===== config.mk =====
export PLATFORM = asap7
export DESIGN_NAME = capture_readback
export DESIGN_NICKNAME = d
export VERILOG_FILES = /design/src/rtl/capture_readback.sv
export SDC_FILE = /design/constraint.sdc
export NUM_CORES = 1
export LEC_CHECK = 0
export ABC_CLOCK_PERIOD_IN_PS = 440
export BUFFER_PORTS_ARGS = -buffer_cell BUFx2_ASAP7_75t_R
export CAP_MARGIN = 10
export CELL_PAD_IN_SITES_DETAIL_PLACEMENT = 2
export CELL_PAD_IN_SITES_GLOBAL_PLACEMENT = 2
export CORE_ASPECT_RATIO = 0.75
export CORE_UTILIZATION = 34
export CORNER = TC
export CTS_BUF_LIST = BUFx16f_ASAP7_75t_R
export DETAILED_ROUTE_END_ITERATION = 6
export GPL_TIMING_DRIVEN = 0
export HOLD_SLACK_MARGIN = 15.0
export PLACE_DENSITY_LB_ADDON = 0.12
export SLEW_MARGIN = 10
export SYNTH_ARGS = -nofsm -noshare
export SYNTH_HDL_FRONTEND = slang
export SYNTH_SLANG_ARGS = --single-unit

===== constraint.sdc =====
# times in ps, capacitances in fF
create_clock -name clk -period 440 [get_ports clk]
set_clock_uncertainty 5 [all_clocks]
set_input_delay 88 -clock clk [delete_from_list [all_inputs] [get_ports clk]]
set_output_delay 88 -clock clk [all_outputs]
set_load 1 [all_outputs]

===== src/rtl/capture_readback.sv =====
// Streams a captured record out of the capture BRAM over a valid/ready byte link.
// Optional running checksum of delivered bytes is enabled with READBACK_CHECKSUM_EN.
module capture_readback #(
  parameter int unsigned ADDR_W     = 18,
  parameter int unsigned DATA_W     = 8,
  parameter int unsigned RD_LATENCY = 1
) (
  input  logic              clk,
  input  logic              resetn,
  input  logic              start,
  input  logic              abort,
  input  logic [ADDR_W-1:0] start_addr,
  input  logic [ADDR_W:0]   num_samples,
  output logic              bram_en,
  output logic              bram_we,
  output logic [ADDR_W-1:0] bram_addr,
  input  logic [DATA_W-1:0] bram_din,
  output logic [DATA_W-1:0] m_data,
  output logic              m_valid,
  input  logic              m_ready,
  output logic              busy,
  output logic              done,
  output logic [ADDR_W:0]   rd_count,
  output logic [7:0]        checksum
);

  localparam int unsigned CNT_W  = ADDR_W + 1;
  localparam int unsigned WAIT_W = 1;

  typedef enum logic [2:0] {
    IDLE    = 3'd0,
    FETCH   = 3'd1,
    WAIT    = 3'd2,
    PRESENT = 3'd3,
    FINISH  = 3'd4
  } state_t;

  state_t            state, state_d;
  logic [CNT_W-1:0]  remaining;
  logic [WAIT_W-1:0] wait_cnt;
  logic              accept, take, capture;

  assign bram_we = 1'b0;

  // Next-state and per-cycle strobes; abort overrides everything outside IDLE.
  always_comb begin
    state_d = state;
    accept  = 1'b0;
    take    = 1'b0;
    capture = 1'b0;
    case (state)
      IDLE: begin
        if (start && !abort) begin
          accept  = 1'b1;
          state_d = (num_samples == '0) ? FINISH : FETCH;
        end
      end
      FETCH:   state_d = WAIT;
      WAIT: begin
        if (wait_cnt == WAIT_W'(RD_LATENCY - 1)) begin
          capture = 1'b1;
          state_d = PRESENT;
        end
      end
      PRESENT: begin
        if (m_valid && m_ready) begin
          take    = 1'b1;
          state_d = (remaining == CNT_W'(1)) ? FINISH : FETCH;
        end
      end
      FINISH:  state_d = IDLE;
      default: state_d = IDLE;
    endcase
    if (abort && state != IDLE) begin
      state_d = IDLE;
      take    = 1'b0;
      capture = 1'b0;
    end
  end

  // State register and registered outputs; bram_addr doubles as the read pointer.
  always_ff @(posedge clk) begin
    if (!resetn) begin
      state     <= IDLE;
      remaining <= '0;
      wait_cnt  <= '0;
      bram_en   <= 1'b0;
      bram_addr <= '0;
      m_data    <= '0;
      m_valid   <= 1'b0;
      busy      <= 1'b0;
      done      <= 1'b0;
      rd_count  <= '0;
    end else begin
      state    <= state_d;
      bram_en  <= (state_d == FETCH);
      m_valid  <= (state_d == PRESENT);
      busy     <= (state_d != IDLE);
      wait_cnt <= (state == WAIT && state_d == WAIT) ? wait_cnt + WAIT_W'(1) : '0;
      if (capture) m_data <= bram_din;
      if (accept) begin
        bram_addr <= start_addr;
        remaining <= num_samples;
        rd_count  <= '0;
      end else if (take) begin
        bram_addr <= bram_addr + ADDR_W'(1);
        remaining <= remaining - CNT_W'(1);
        rd_count  <= rd_count + CNT_W'(1);
      end
      // A zero-length run enters FINISH on the accepting edge, so set wins over clear.
      if (state_d == FINISH) done <= 1'b1;
      else if (accept)       done <= 1'b0;
    end
  end

`ifdef READBACK_CHECKSUM_EN
  // Modulo-256 sum of the low byte of every delivered sample in this run.
  always_ff @(posedge clk) begin
    if (!resetn)     checksum <= '0;
    else if (accept) checksum <= '0;
    else if (take)   checksum <= checksum + 8'(m_data);
  end
`else
  assign checksum = 8'h00;
`endif

endmodule


==> reports/metrics.sh, run 1 <==
FIRST_GLOBAL_VIAS=4838
CRITPATHBUFINV=1
FLOORPLAN.INITIALDENSITY_PCT=34.6
PWR_DENSITY_CELL_nW_PER_UM2=7220
ENDPOINT_KIND='register'
CTSROOTBUFFERMASTER='BUFx16f'
YS_FF_LATCH=72
YOSYSTOPAREACELLSHARE_PCT=36.8
GRTUSAGETOTAL_PCT=9.30
CRIT_PATH_CELL_CHAIN='OR2x2, OR5x2, BUFx2, OR4x1, OAI21x1, AND3x1'
VIA_COUNT=4948
BOUNDARYPINS=108
TIMING_MAX_TRANSITION_VIOLATIONS_FINAL=0
INTERNAL-POWER_W=0.000378
RSZ0062_AT_GRT='no'
CTS.REPAIR_TIMING.SETUP_BUFFER_COUNT=0
SYNTH.DISTINCT_CELLS=30
HOLD_VIOL=0
YOSYS-TOP-CELLS-AREA='DFFHQNx1 (37%), INVx1 (5.1%), AND2x2 (4.6%), OA21x2 (4.5%), OR3x1 (4.3%)'
FMAXACHIEVABLE_MHz=2840
SETUP_VIOL_COUNT_FINAL=0
GRT_START_MAX_NET_PINS=13
ROUTED_VIA_DENSITY=7.39
ROWS=41
POWER.SWITCHING_FRACTION_PCT=25.5
LAYOUT-AREA-OVERHEAD-VS-SYNTH_PCT=23.3
MAX_CAP_VIOL_COUNT=0
FINAL_SETUP_TNS_PS=0
YOSYSWARNINGS=1
PLACE.PORT_BUFFERS=98
WORST-SLEW-PIN-TRANSITION_PS=94.8
CTS_INSERTED_BUFFERS=9
CTS_MAX_LEVEL=3
CLK_TRANSITION_REPORTED_PATHS_PS=11
TIMING.SETUP.CRITICAL_PATH_CLASS='register to register'
P_SEQ_SHARE_PCT=41.6
GLOBALPLACE.CONGESTION=0.537
DIE_AREA_SQ_UM=224
MAX_SLEW_MARGIN_PCT=70.4
PERIOD_NEEDED_PS=352
DETAIL_ROUTE.WL_PER_CELL_UM=2.55
FILLCELLCOUNT=1107
POST_SYNTH_INST_COUNT=465
FINALNONFILLERCELLS=670
CORE_AREA_SQ_UM=165
SYNTH-SEQ-AREA-SHARE_PCT=36.8
P_LEAK_nW=68.7
CTS.HOLD.BUFFERS_ADDED=0
CRITICAL_PATH_ARRIVAL_PS=382
CP_TOP_FAMILY='simple AND/OR/NAND/NOR gates'
CRIT_PATH_START_KIND='register'
SYNTH.CELL_AREA_SQ_UM=57.0
POWER_SWITCHING_W=0.000130
SHARE_COMB_OF_TOTAL_POWER_PCT=11.6
ANT_NETS=0
MULTI_INPUT_AREA_SQ_UM=30.7
CRITICAL_PATH.MAX_STAGE_DELAY_PS=71
POSTSYNTHAREAPERCELL_SQ_UM=0.123
TRITONCTS='built'
FIRST_ITER_VIOLATIONS=87
GRT_PASS1_WL_UM=2590
TOTALWIRELENGTH_UM=1710
DRT_DRC=0
DIE_W_UM=17.0
POST_CTS_RESIZE_COUNT=0
CLOCK_LATENCY_PS=49
FIRST_PASS_ITERATION_COUNT_OF_THE_DETAILED_ROUTER=4
WORST_IR_DROP_VDD_uV=2730
FF2FF_PATH_DEPTH=6
PLACE.DETAILED.INSTANCES=654
WORSTHOLDPATHCELLS=2
TIMING.FINAL.CRIT_SHARE_PCT=80.0
WHS_PS=56.9
CP_NUM_CELLS=6
AREA.SEQUENTIAL_SQ_UM=21.0
CTS_BUFFER_DEPTH=2
DIE-HEIGHT_UM=13.2
INSERTEDDIODECOUNT=0
REQUIRED_PS=469
WORST-PATH-MAX-FANOUT=10
DRIVE_ABOVE_1_SHARE_PCT=41.8
GRT_REMAINING_OVERFLOW=0
POWER.SHARE.CLOCK_PCT=46.8
RUN_STATUS='completed'
NNETSFINAL=633
DETAILEDPLACEMENTHPWL_UM=1310
WORST_PATH_MAX_DELAY_CELL='DFFHQNx1'
YOSYSTOPAREACELL='DFFHQNx1'
CTS.SINK_COUNT=72
WORST_HOLD_CLASS='input pin to register'
## synth_stat cells
library cell   n
AOI211x1       4
OA211x2       15
BUFx6f         1
OR2x2         10
INVx1         67
XNOR2x2       15
OR3x1         28
AND4x1         9
NOR3x1         2
OR5x2          1
OR4x2          3
BUFx2         31
AO21x1        22
OA21x2        25
DFFHQNx1      72
OAI21x1        8
AND3x1        27
NAND2x1       17
AOI21x1        9
NOR2x1         5
OR4x1         20
OR5x1         10
AO22x1         6
AO221x1        2
AO32x1        18
AND5x1         4
TIELOx1        1
OA31x2         1
NAND3x1        2
AND2x2        30
## layout by cell type, fill, tap and decap left out, types with 3 or more instances in the layout
cell      instances
OR2x2            10
OA21x2           25
AOI211x1          4
TIELOx1          10
OR4x1            20
XNOR2x2          15
AO32x1           18
AOI21x1           9
NOR2x1            5
INVx2             4
OAI21x1           8
OA211x2          15
OR3x1            28
NAND2x1          17
AND4x1            9
AND5x1            4
AO22x1            6
DFFHQNx1         72
INVx1            67
BUFx2           129
AND3x1           27
AND2x2           30
BUFx16f           9
AO21x1           22
OR5x1            10
OR4x2             3
## layer usage
metal | track usage, % | vias up | routed length (um)
M2 | 23.3 | 2714 | 757
M7 | 0 | - | 0
M4 | 3.50 | 64 | 165
M5 | 2.26 | 0 | 51
M6 | 0 | 0 | 0
M1 | - | 1868 | -
M3 | 16.7 | 302 | 735
## worst register-to-register path, delay by kind of cell, from the launching register on
| family | cells | stage delay, ps |
|---|---|---|
| DFF | 1 | 71 |
| and+or+nand+nor | 4 | 197 |
| buffers and inverters | 1 | 44 |
| AOI/OAI and AO/OA | 1 | 22 |
## logic make-up after synthesis
| kind of cell | count (synthesis) | share of synthesized area [%] |
|---|---|---|
| xor gates and xnor gates | 15 | 4.22 |
| and+or+nand+nor | 168 | 28.0 |
| AOI/OAI and AO/OA | 110 | 21.6 |
| other | 1 | 0.0767 |
| buffers and inverters | 99 | 9.36 |
| DFF | 72 | 36.8 |
## stage by stage
step	worst slack [ps]	cell area, sq um	util (%)	power [W]
global placement	74.1	67.0	40.6	0.000274
floorplan	119	57.4	-	0.000255
global route	79.8	70.3	42.6	0.000521
finish	87.9	70.3	42.6	0.000508
CTS	91.8	70.3	42.6	0.000510
detailed placement	75.0	67.0	40.6	0.000275
## final cells by class
class                   instances  area share, %
clock inverters                 7          0.684
inverters                      67           4.17
repair buffers                 98           10.2
multi-input cells             293           43.6
plain buffers                  32           3.42
tie cells                      10          0.622
flip-flops and latches         72           29.9
well taps                      82           3.40
clock buffers                   9           4.10
## worst paths after layout
| kind | startpoint | end | slack [ps] |
|---|---|---|---|
| min reg2reg | remaining[11] | remaining[11] | 62 |
| max reg2reg | state[1] | rd_count[14] | 88 |
| min | start_addr[13] | bram_addr[13] | 57 |
| max | state[1] | rd_count[14] | 88 |
## flip-flops by register name (all words and copies together), names as in the netlist
signal     flops
rd_count      19
remaining     19
bram_addr     18
m_data         8
state          3
bram_en        1
busy           1
done           1
m_valid        1
wait_cnt       1
## power groups by stage
stage | clock (W) | combinational (W) | sequential (W)
global route | 0.000247 | 0.0000625 | 0.000212
detailed placement | 0 | 0.0000590 | 0.000216
CTS | 0.000240 | 0.0000593 | 0.000211
floorplan | 0 | 0.0000399 | 0.000215
global placement | 0 | 0.0000586 | 0.000216
finish | 0.000238 | 0.0000591 | 0.000211
Note: power is estimated with default switching activity, not from simulation.
==> inputs of run 2 (changes only) <==
--- a/config.mk
+++ b/config.mk
@@ -5,13 +5,13 @@
 export SDC_FILE = /design/constraint.sdc
 export NUM_CORES = 1
 export LEC_CHECK = 0
-export ABC_CLOCK_PERIOD_IN_PS = 440
+export ABC_CLOCK_PERIOD_IN_PS = 300
 export BUFFER_PORTS_ARGS = -buffer_cell BUFx2_ASAP7_75t_R
 export CAP_MARGIN = 10
 export CELL_PAD_IN_SITES_DETAIL_PLACEMENT = 2
 export CELL_PAD_IN_SITES_GLOBAL_PLACEMENT = 2
 export CORE_ASPECT_RATIO = 0.75
-export CORE_UTILIZATION = 34
+export CORE_UTILIZATION = 31
 export CORNER = TC
 export CTS_BUF_LIST = BUFx16f_ASAP7_75t_R
 export DETAILED_ROUTE_END_ITERATION = 6
==> constraint.sdc (replaced) <==
# times in ps, capacitances in fF
create_clock -name clk -period 300 [get_ports clk]
set_clock_uncertainty 5 [all_clocks]
set_input_delay 60 -clock clk [delete_from_list [all_inputs] [get_ports clk]]
set_output_delay 60 -clock clk [all_outputs]
set_load 1 [all_outputs]
==> run 2 against run 1 <==
Net effect: the run now ends with negative setup slack unresolved; worst setup slack got worse by 91 ps; routed wire length increased by 3.0%; sequential power increased by 46%; non-clock buffer count increased by 13; first-iteration DRC count decreased by 10%; global-route usage decreased by 0.37 points; cell count increased by 2.4%; hold slack got worse by 29 ps; critical path depth unchanged; via count decreased by 0.30%; register-to-register slack got worse by 91 ps; largest cell class unchanged.
==> reports/metrics.sh, run 2 (same netlist as run 1, synthesis figures left out) <==
RUN_STATUS='finished with violations'
FAILING_CHECKS='negative setup slack'
CRITICAL_PATH.STARTPOINT='state[0]'
GRT_PASS1_WL_UM=2680
M4_WIRELENGTH_UM=144
CLOCK_LATENCY_PS=50
M4_RESOURCE_USE_GR_PCT=3.73
TIMING_MAX_TRANSITION_VIOLATIONS_FINAL=0
FMAXACHIEVABLE_MHz=3300
DETAIL_ROUTE.WL_PER_CELL_UM=2.57
ENDPOINT_KIND='register'
NNETSFINAL=646
WORST-PATH-MAX-FANOUT=8
POST_ROUTE_CORE_UTILIZATION_PCT=39.8
MAX_CAP_VIOL_COUNT=0
CTS_MAX_LEVEL=3
PERIOD_NEEDED_PS=303
WL_M2_UM=802
RSZ0062_AT_GRT='yes'
FINAL_SETUP_TNS_PS=-9.39
DIE_AREA_SQ_UM=243
REQUIRED_PS=330
DRT_DRC=0
GLOBALROUTEM2UTIL_PCT=22.2
WORST_HOLD_CLASS='input pin to register'
PNR_TOTAL_POWER_W=0.000760
DETAILEDPLACEMENTHPWL_UM=1330
FIRST_ITER_VIOLATIONS=78
SETUP_VIOL_COUNT_FINAL=7
GRT_REMAINING_OVERFLOW=0
LARGEST_REGISTERS='rd_count (19), remaining (19), bram_addr (18)'
FF2FF_PATH_DEPTH=6
GRT.BUSIEST_LAYER='M2'
CTSROOTBUFFERMASTER='BUFx16f'
WORST_PATH_MAX_DELAY_CELL='OR5x2'
TOTALWIRELENGTH_UM=1760
GRT_START_MAX_NET_PINS=12
DRIVE_ABOVE_1_SHARE_PCT=44.2
WORST_IR_DROP_VDD_uV=4670
AREA.SEQUENTIAL_SQ_UM=21.0
CRITICAL_PATH_ARRIVAL_PS=333
FIRST_PASS_ITERATION_COUNT_OF_THE_DETAILED_ROUTER=3
CTS.HOLD.BUFFERS_ADDED=0
ANT_NETS=0
GRTUSAGEM3_PCT=15.7
CRITICAL_PATH.MAX_STAGE_DELAY_PS=64
TIMING.FINAL.CRIT_SHARE_PCT=101
LAYOUT-AREA-OVERHEAD-VS-SYNTH_PCT=26.4
HP-START='start_addr[13]'
ROWS=43
HOLD_VIOL=0
TOP_LIBRARY_CELLS_BY_USAGE_IN_THE_LAYOUT_FILL_AND_TAPS_ASIDE='BUFx2 (123), DFFHQNx1 (70), INVx1 (67), AND2x2 (29), OR3x1 (28)'
CTS.SINK_COUNT=72
PWR_DENSITY_CELL_nW_PER_UM2=10500
ROUTED_VIA_DENSITY=7.19
REG2REG_FROM='state[0]'
PLACE.PORT_BUFFERS=98
FLOORPLAN.INITIALDENSITY_PCT=31.5
CLK_TRANSITION_REPORTED_PATHS_PS=11
TRITONCTS='built'
MAX_SLEW_MARGIN_PCT=71.1
GRTUSAGETOTAL_PCT=8.93
PRE_CTS_SLACK_PS=-41.4
TIMING.SETUP.CRITICAL_PATH_CLASS='register to register'
CRIT_PATH_CELL_CHAIN='OR2x2, OR5x2, BUFx6f, OR4x2, OAI21x1, AND3x1'
DIE_W_UM=17.7
FILLCELLCOUNT=1171
INSERTEDDIODECOUNT=0
GLOBALPLACE.CONGESTION=0.534
CORE_AREA_SQ_UM=181
WORST-SLEW-PIN-TRANSITION_PS=92.4
SETUP_WS_PS=-2.78
LAYOUT.CELLS.MOST_COMMON='BUFx2'
CTS_BUFFER_DEPTH=2
BOUNDARYPINS=108
VIA_COUNT=4933
FIRST_GLOBAL_VIAS=4923
CRIT_PATH_START_KIND='register'
DIE-HEIGHT_UM=13.7
P_LEAK_nW=72.5
WORSTHOLDPATHCELLS=2
MULTI_INPUT_AREA_SQ_UM=30.8
ROUTE.M3.WL_UM=757
CTS_INSERTED_BUFFERS=9
run 2: power by group:
part	switching (W)	leakage, nW	internal (W)
registers	0.00000914	16.0	0.000300
clock network	0.000128	5.35	0.000231
logic	0.0000465	51.1	0.0000449
total	0.000184	72.5	0.000576
run 2: worst paths after layout:
check                           slack, ps             to
worst max-delay path                   -3   rd_count[14]
worst min-delay path                   28  bram_addr[13]
worst max register to register         -3   rd_count[14]
worst min register to register         61  remaining[11]
run 2: final cells by class:
class	instances	share of cell area (%)
multi-input combinational	293	42.8
sequential	72	29.2
timing repair buffer	112	11.7
clock buffer	10	4.45
inverter	67	4.08
tap	86	3.48
buffer	31	3.40
tie	10	0.607
clock inverter	5	0.384
run 2: worst max-delay path: cells and delay by family, from the launching register on:
family	cells	cell delay (ps)
AO/OA/AOI/OAI	1	17
buffers and inverters	1	30
flip-flops	1	56
AND/OR/NAND/NOR	4	175
run 2: metal layers:
layer | vias to the layer above | part of all wire, %
M7 | - | 0
M6 | 0 | 0
M5 | 0 | 3.2
M4 | 60 | 8.2
M3 | 238 | 43
M2 | 2742 | 46
M1 | 1893 | -
run 2: stage by stage:
stage / std cells / cell area, sq um / hold slack, ps
2_1_floorplan: 474 / 57.5 / 58.7
3_3_place_gp: 658 / 67.2 / 60.7
3_5_place_dp: 658 / 67.2 / 61.0
4_1_cts: 684 / 71.8 / 27.0
5_1_grt: 686 / 72.1 / 27.5
6_report: 686 / 72.1 / 27.9
run 2: repair_timing:
item | 4_1_cts | 5_1_grt
setup buffers | 10 | 3
endpoints found under the setup margin | 44 | 27
pin swaps | 7 | 6
hold endpoints to repair | 0 | 0
resized for setup | 10 | 7
gates cloned | 1 | 0
==> inputs of run 3 (changes only) <==
--- a/config.mk
+++ b/config.mk
@@ -5,7 +5,7 @@
 export SDC_FILE = /design/constraint.sdc
 export NUM_CORES = 1
 export LEC_CHECK = 0
-export ABC_CLOCK_PERIOD_IN_PS = 300
+export ABC_CLOCK_PERIOD_IN_PS = 250
 export BUFFER_PORTS_ARGS = -buffer_cell BUFx2_ASAP7_75t_R
 export CAP_MARGIN = 10
 export CELL_PAD_IN_SITES_DETAIL_PLACEMENT = 2
==> constraint.sdc (replaced) <==
# times in ps, capacitances in fF
create_clock -name clk -period 250 [get_ports clk]
set_clock_uncertainty 5 [all_clocks]
set_input_delay 50 -clock clk [delete_from_list [all_inputs] [get_ports clk]]
set_output_delay 50 -clock clk [all_outputs]
set_load 1 [all_outputs]
==> run 3 against run 2 <==
Net effect: the run still ends with negative setup slack unresolved; sequential power is 19% higher; cell count is 8.3% higher; clock power is 13% higher; final area is 12% higher; non-clock buffer count is 55 higher; die area stayed put; register-to-register slack worse by 53 ps; first-iteration DRC count is 5.1% lower; utilization is 4.7 points higher; global-route usage is 0.48 points higher; critical path type unchanged; critical endpoint is now bram_addr[17]; largest cell class unchanged; highest routed layer unchanged.
==> reports/metrics.sh, run 3 (same netlist as run 1, synthesis figures left out) <==
PNR_TOTAL_POWER_W=0.000912
FINALNONFILLERCELLS=743
LARGEST_REGISTERS='rd_count (19), remaining (19), bram_addr (18)'
WORST_HOLD_CLASS='input pin to register'
ANT_NETS=0
FMAXACHIEVABLE_MHz=3270
CRITICAL_PATH_ARRIVAL_PS=344
GRT_REMAINING_OVERFLOW=0
CORE_AREA_SQ_UM=181
CTS.SINK_COUNT=72
LAYOUT-AREA-OVERHEAD-VS-SYNTH_PCT=41.4
ROUTED_VIA_DENSITY=7.17
DIE_W_UM=17.7
PERIOD_NEEDED_PS=306
AREA.SEQUENTIAL_SQ_UM=21.0
FAILING_CHECKS='negative setup slack'
PLACEMENT.CELL_AREA_SQ_UM=68.1
MAX_CAP_VIOL_COUNT=0
FIRST_PASS_ITERATION_COUNT_OF_THE_DETAILED_ROUTER=4
FF2FF_PATH_DEPTH=5
P_LEAK_nW=91.3
GLOBALPLACE.CONGESTION=0.537
INSERTEDDIODECOUNT=0
DRIVE_ABOVE_1_SHARE_PCT=50.7
CTSROOTBUFFERMASTER='BUFx16f'
WORST-SLEW-PIN-TRANSITION_PS=98.1
FLOORPLAN.INITIALDENSITY_PCT=31.5
REQUIRED_PS=288
VIA_COUNT=5328
CLK_TRANSITION_REPORTED_PATHS_PS=11
TOP_LIBRARY_CELLS_BY_USAGE_IN_THE_LAYOUT_FILL_AND_TAPS_ASIDE='BUFx2 (116), DFFHQNx1 (70), INVx1 (68), BUFx3 (54)'
MAX_SLEW_MARGIN_PCT=69.3
DIE-HEIGHT_UM=13.7
RSZ0062_AT_GRT='yes'
FILLCELLCOUNT=1178
TIMING.FINAL.CRIT_SHARE_PCT=122
WORST_IR_DROP_VDD_uV=5360
CTS_BUFFER_DEPTH=2
DIE_AREA_SQ_UM=243
WHS_PS=18.6
TRITONCTS='built'
NNETSFINAL=702
POST-ROUTE-CELL-AREA_SQ_UM=80.7
TIMING.SETUP.CRITICAL_PATH_CLASS='register to register'
TOTALWIRELENGTH_UM=1920
RUN_STATUS='finished with violations'
PLACE.DETAILED.INSTANCES=658
ENDPOINT_KIND='register'
BOUNDARYPINS=108
PWR_DENSITY_CELL_nW_PER_UM2=11300
GRT_START_MAX_NET_PINS=12
FIRST_ITER_VIOLATIONS=74
CTS_MAX_LEVEL=3
GRTUSAGETOTAL_PCT=9.41
CLOCK_LATENCY_PS=49
HOLD_VIOL=0
PRE_CTS_SLACK_PS=-91.4
FIRST_GLOBAL_VIAS=5070
SETUP_WS_PS=-55.9
DRT_DRC=0
WORSTHOLDPATHCELLS=2
CTS.HOLD.BUFFERS_ADDED=0
PLACE.PORT_BUFFERS=98
SETUP_VIOL_COUNT_FINAL=61
CRIT_PATH_START_KIND='register'
DETAILEDPLACEMENTHPWL_UM=1300
DETAIL_ROUTE.WL_PER_CELL_UM=2.58
GRT_PASS1_WL_UM=2800
WORST-PATH-MAX-FANOUT=6
CTS_INSERTED_BUFFERS=9
ROWS=43
LAYOUT.CELLS.MOST_COMMON='BUFx2'
TIMING_MAX_TRANSITION_VIOLATIONS_FINAL=0
MULTI_INPUT_AREA_SQ_UM=32.3
[run 3: cell count changes in the layout (fill, tap and decap cells not counted), moves of 3 or more]
cell     change
BUFx3       +37
AND3x4       +4
BUFx12f      +8
BUFx2        -7
AND5x1       -3
BUFx6f      +17
AND2x4       +3
AND5x2       +3
[run 3: path summary, 6_finish.rpt]
| path | slack, ps | startpoint | end |
|---|---|---|---|
| min | 19 | start_addr[13] | bram_addr[13] |
| min reg2reg | 64 | done | done |
| max | -56 | bram_addr[5] | bram_addr[17] |
| max reg2reg | -56 | bram_addr[5] | bram_addr[17] |
[run 3: timing repair]
action / in CTS / in global routing
setup endpoints to repair: 60 / 70
setup buffers: 40 / 24
resized for setup: 58 / 21
pin swaps: 48 / 46
gates cloned: 7 / 4
[run 3: final cells by class]
type                       instances  area share [%]
tie                               10           0.542
timing repair buffer             168            17.7
clock buffer                       9            3.58
inverter                          67            3.69
buffer                            30            4.77
tap                               86            3.11
multi-input combinational        294            40.0
sequential                        72            26.1
clock inverter                     7           0.470
[run 3: layer usage]
| metal | vias up | track usage, % | wire length [um] | share of wire, % |
|---|---|---|---|---|
| M7 | - | 0 | 0 | 0 |
| M6 | 0 | 0 | 0 | 0 |
| M5 | 0 | 2.79 | 65 | 3.4 |
| M4 | 67 | 3.14 | 159 | 8.3 |
| M3 | 288 | 16.3 | 814 | 42 |
| M2 | 2966 | 24.1 | 878 | 46 |
| M1 | 2007 | - | - | - |
[run 3: metrics by stage]
stage          utilization, %  TNS (ps)
2_1_floorplan               -     -1550
3_3_place_gp             37.6     -2971
3_5_place_dp             37.6     -2982
4_1_cts                  43.3     -1745
5_1_grt                  44.5     -1943
6_report                 44.5     -1616
[run 3: worst max-delay path: stages (launching register included)]
cell and delay (ps):
DFFHQNx1 68, OR4x1 57, OR4x2 52, OR5x1 52
OR3x1 29, OA211x2 35
[run 3: report_power, final]
group	internal (W)	switching (W)
registers	0.000360	0.00000942
logic	0.0000711	0.0000645
clock network	0.000253	0.000155
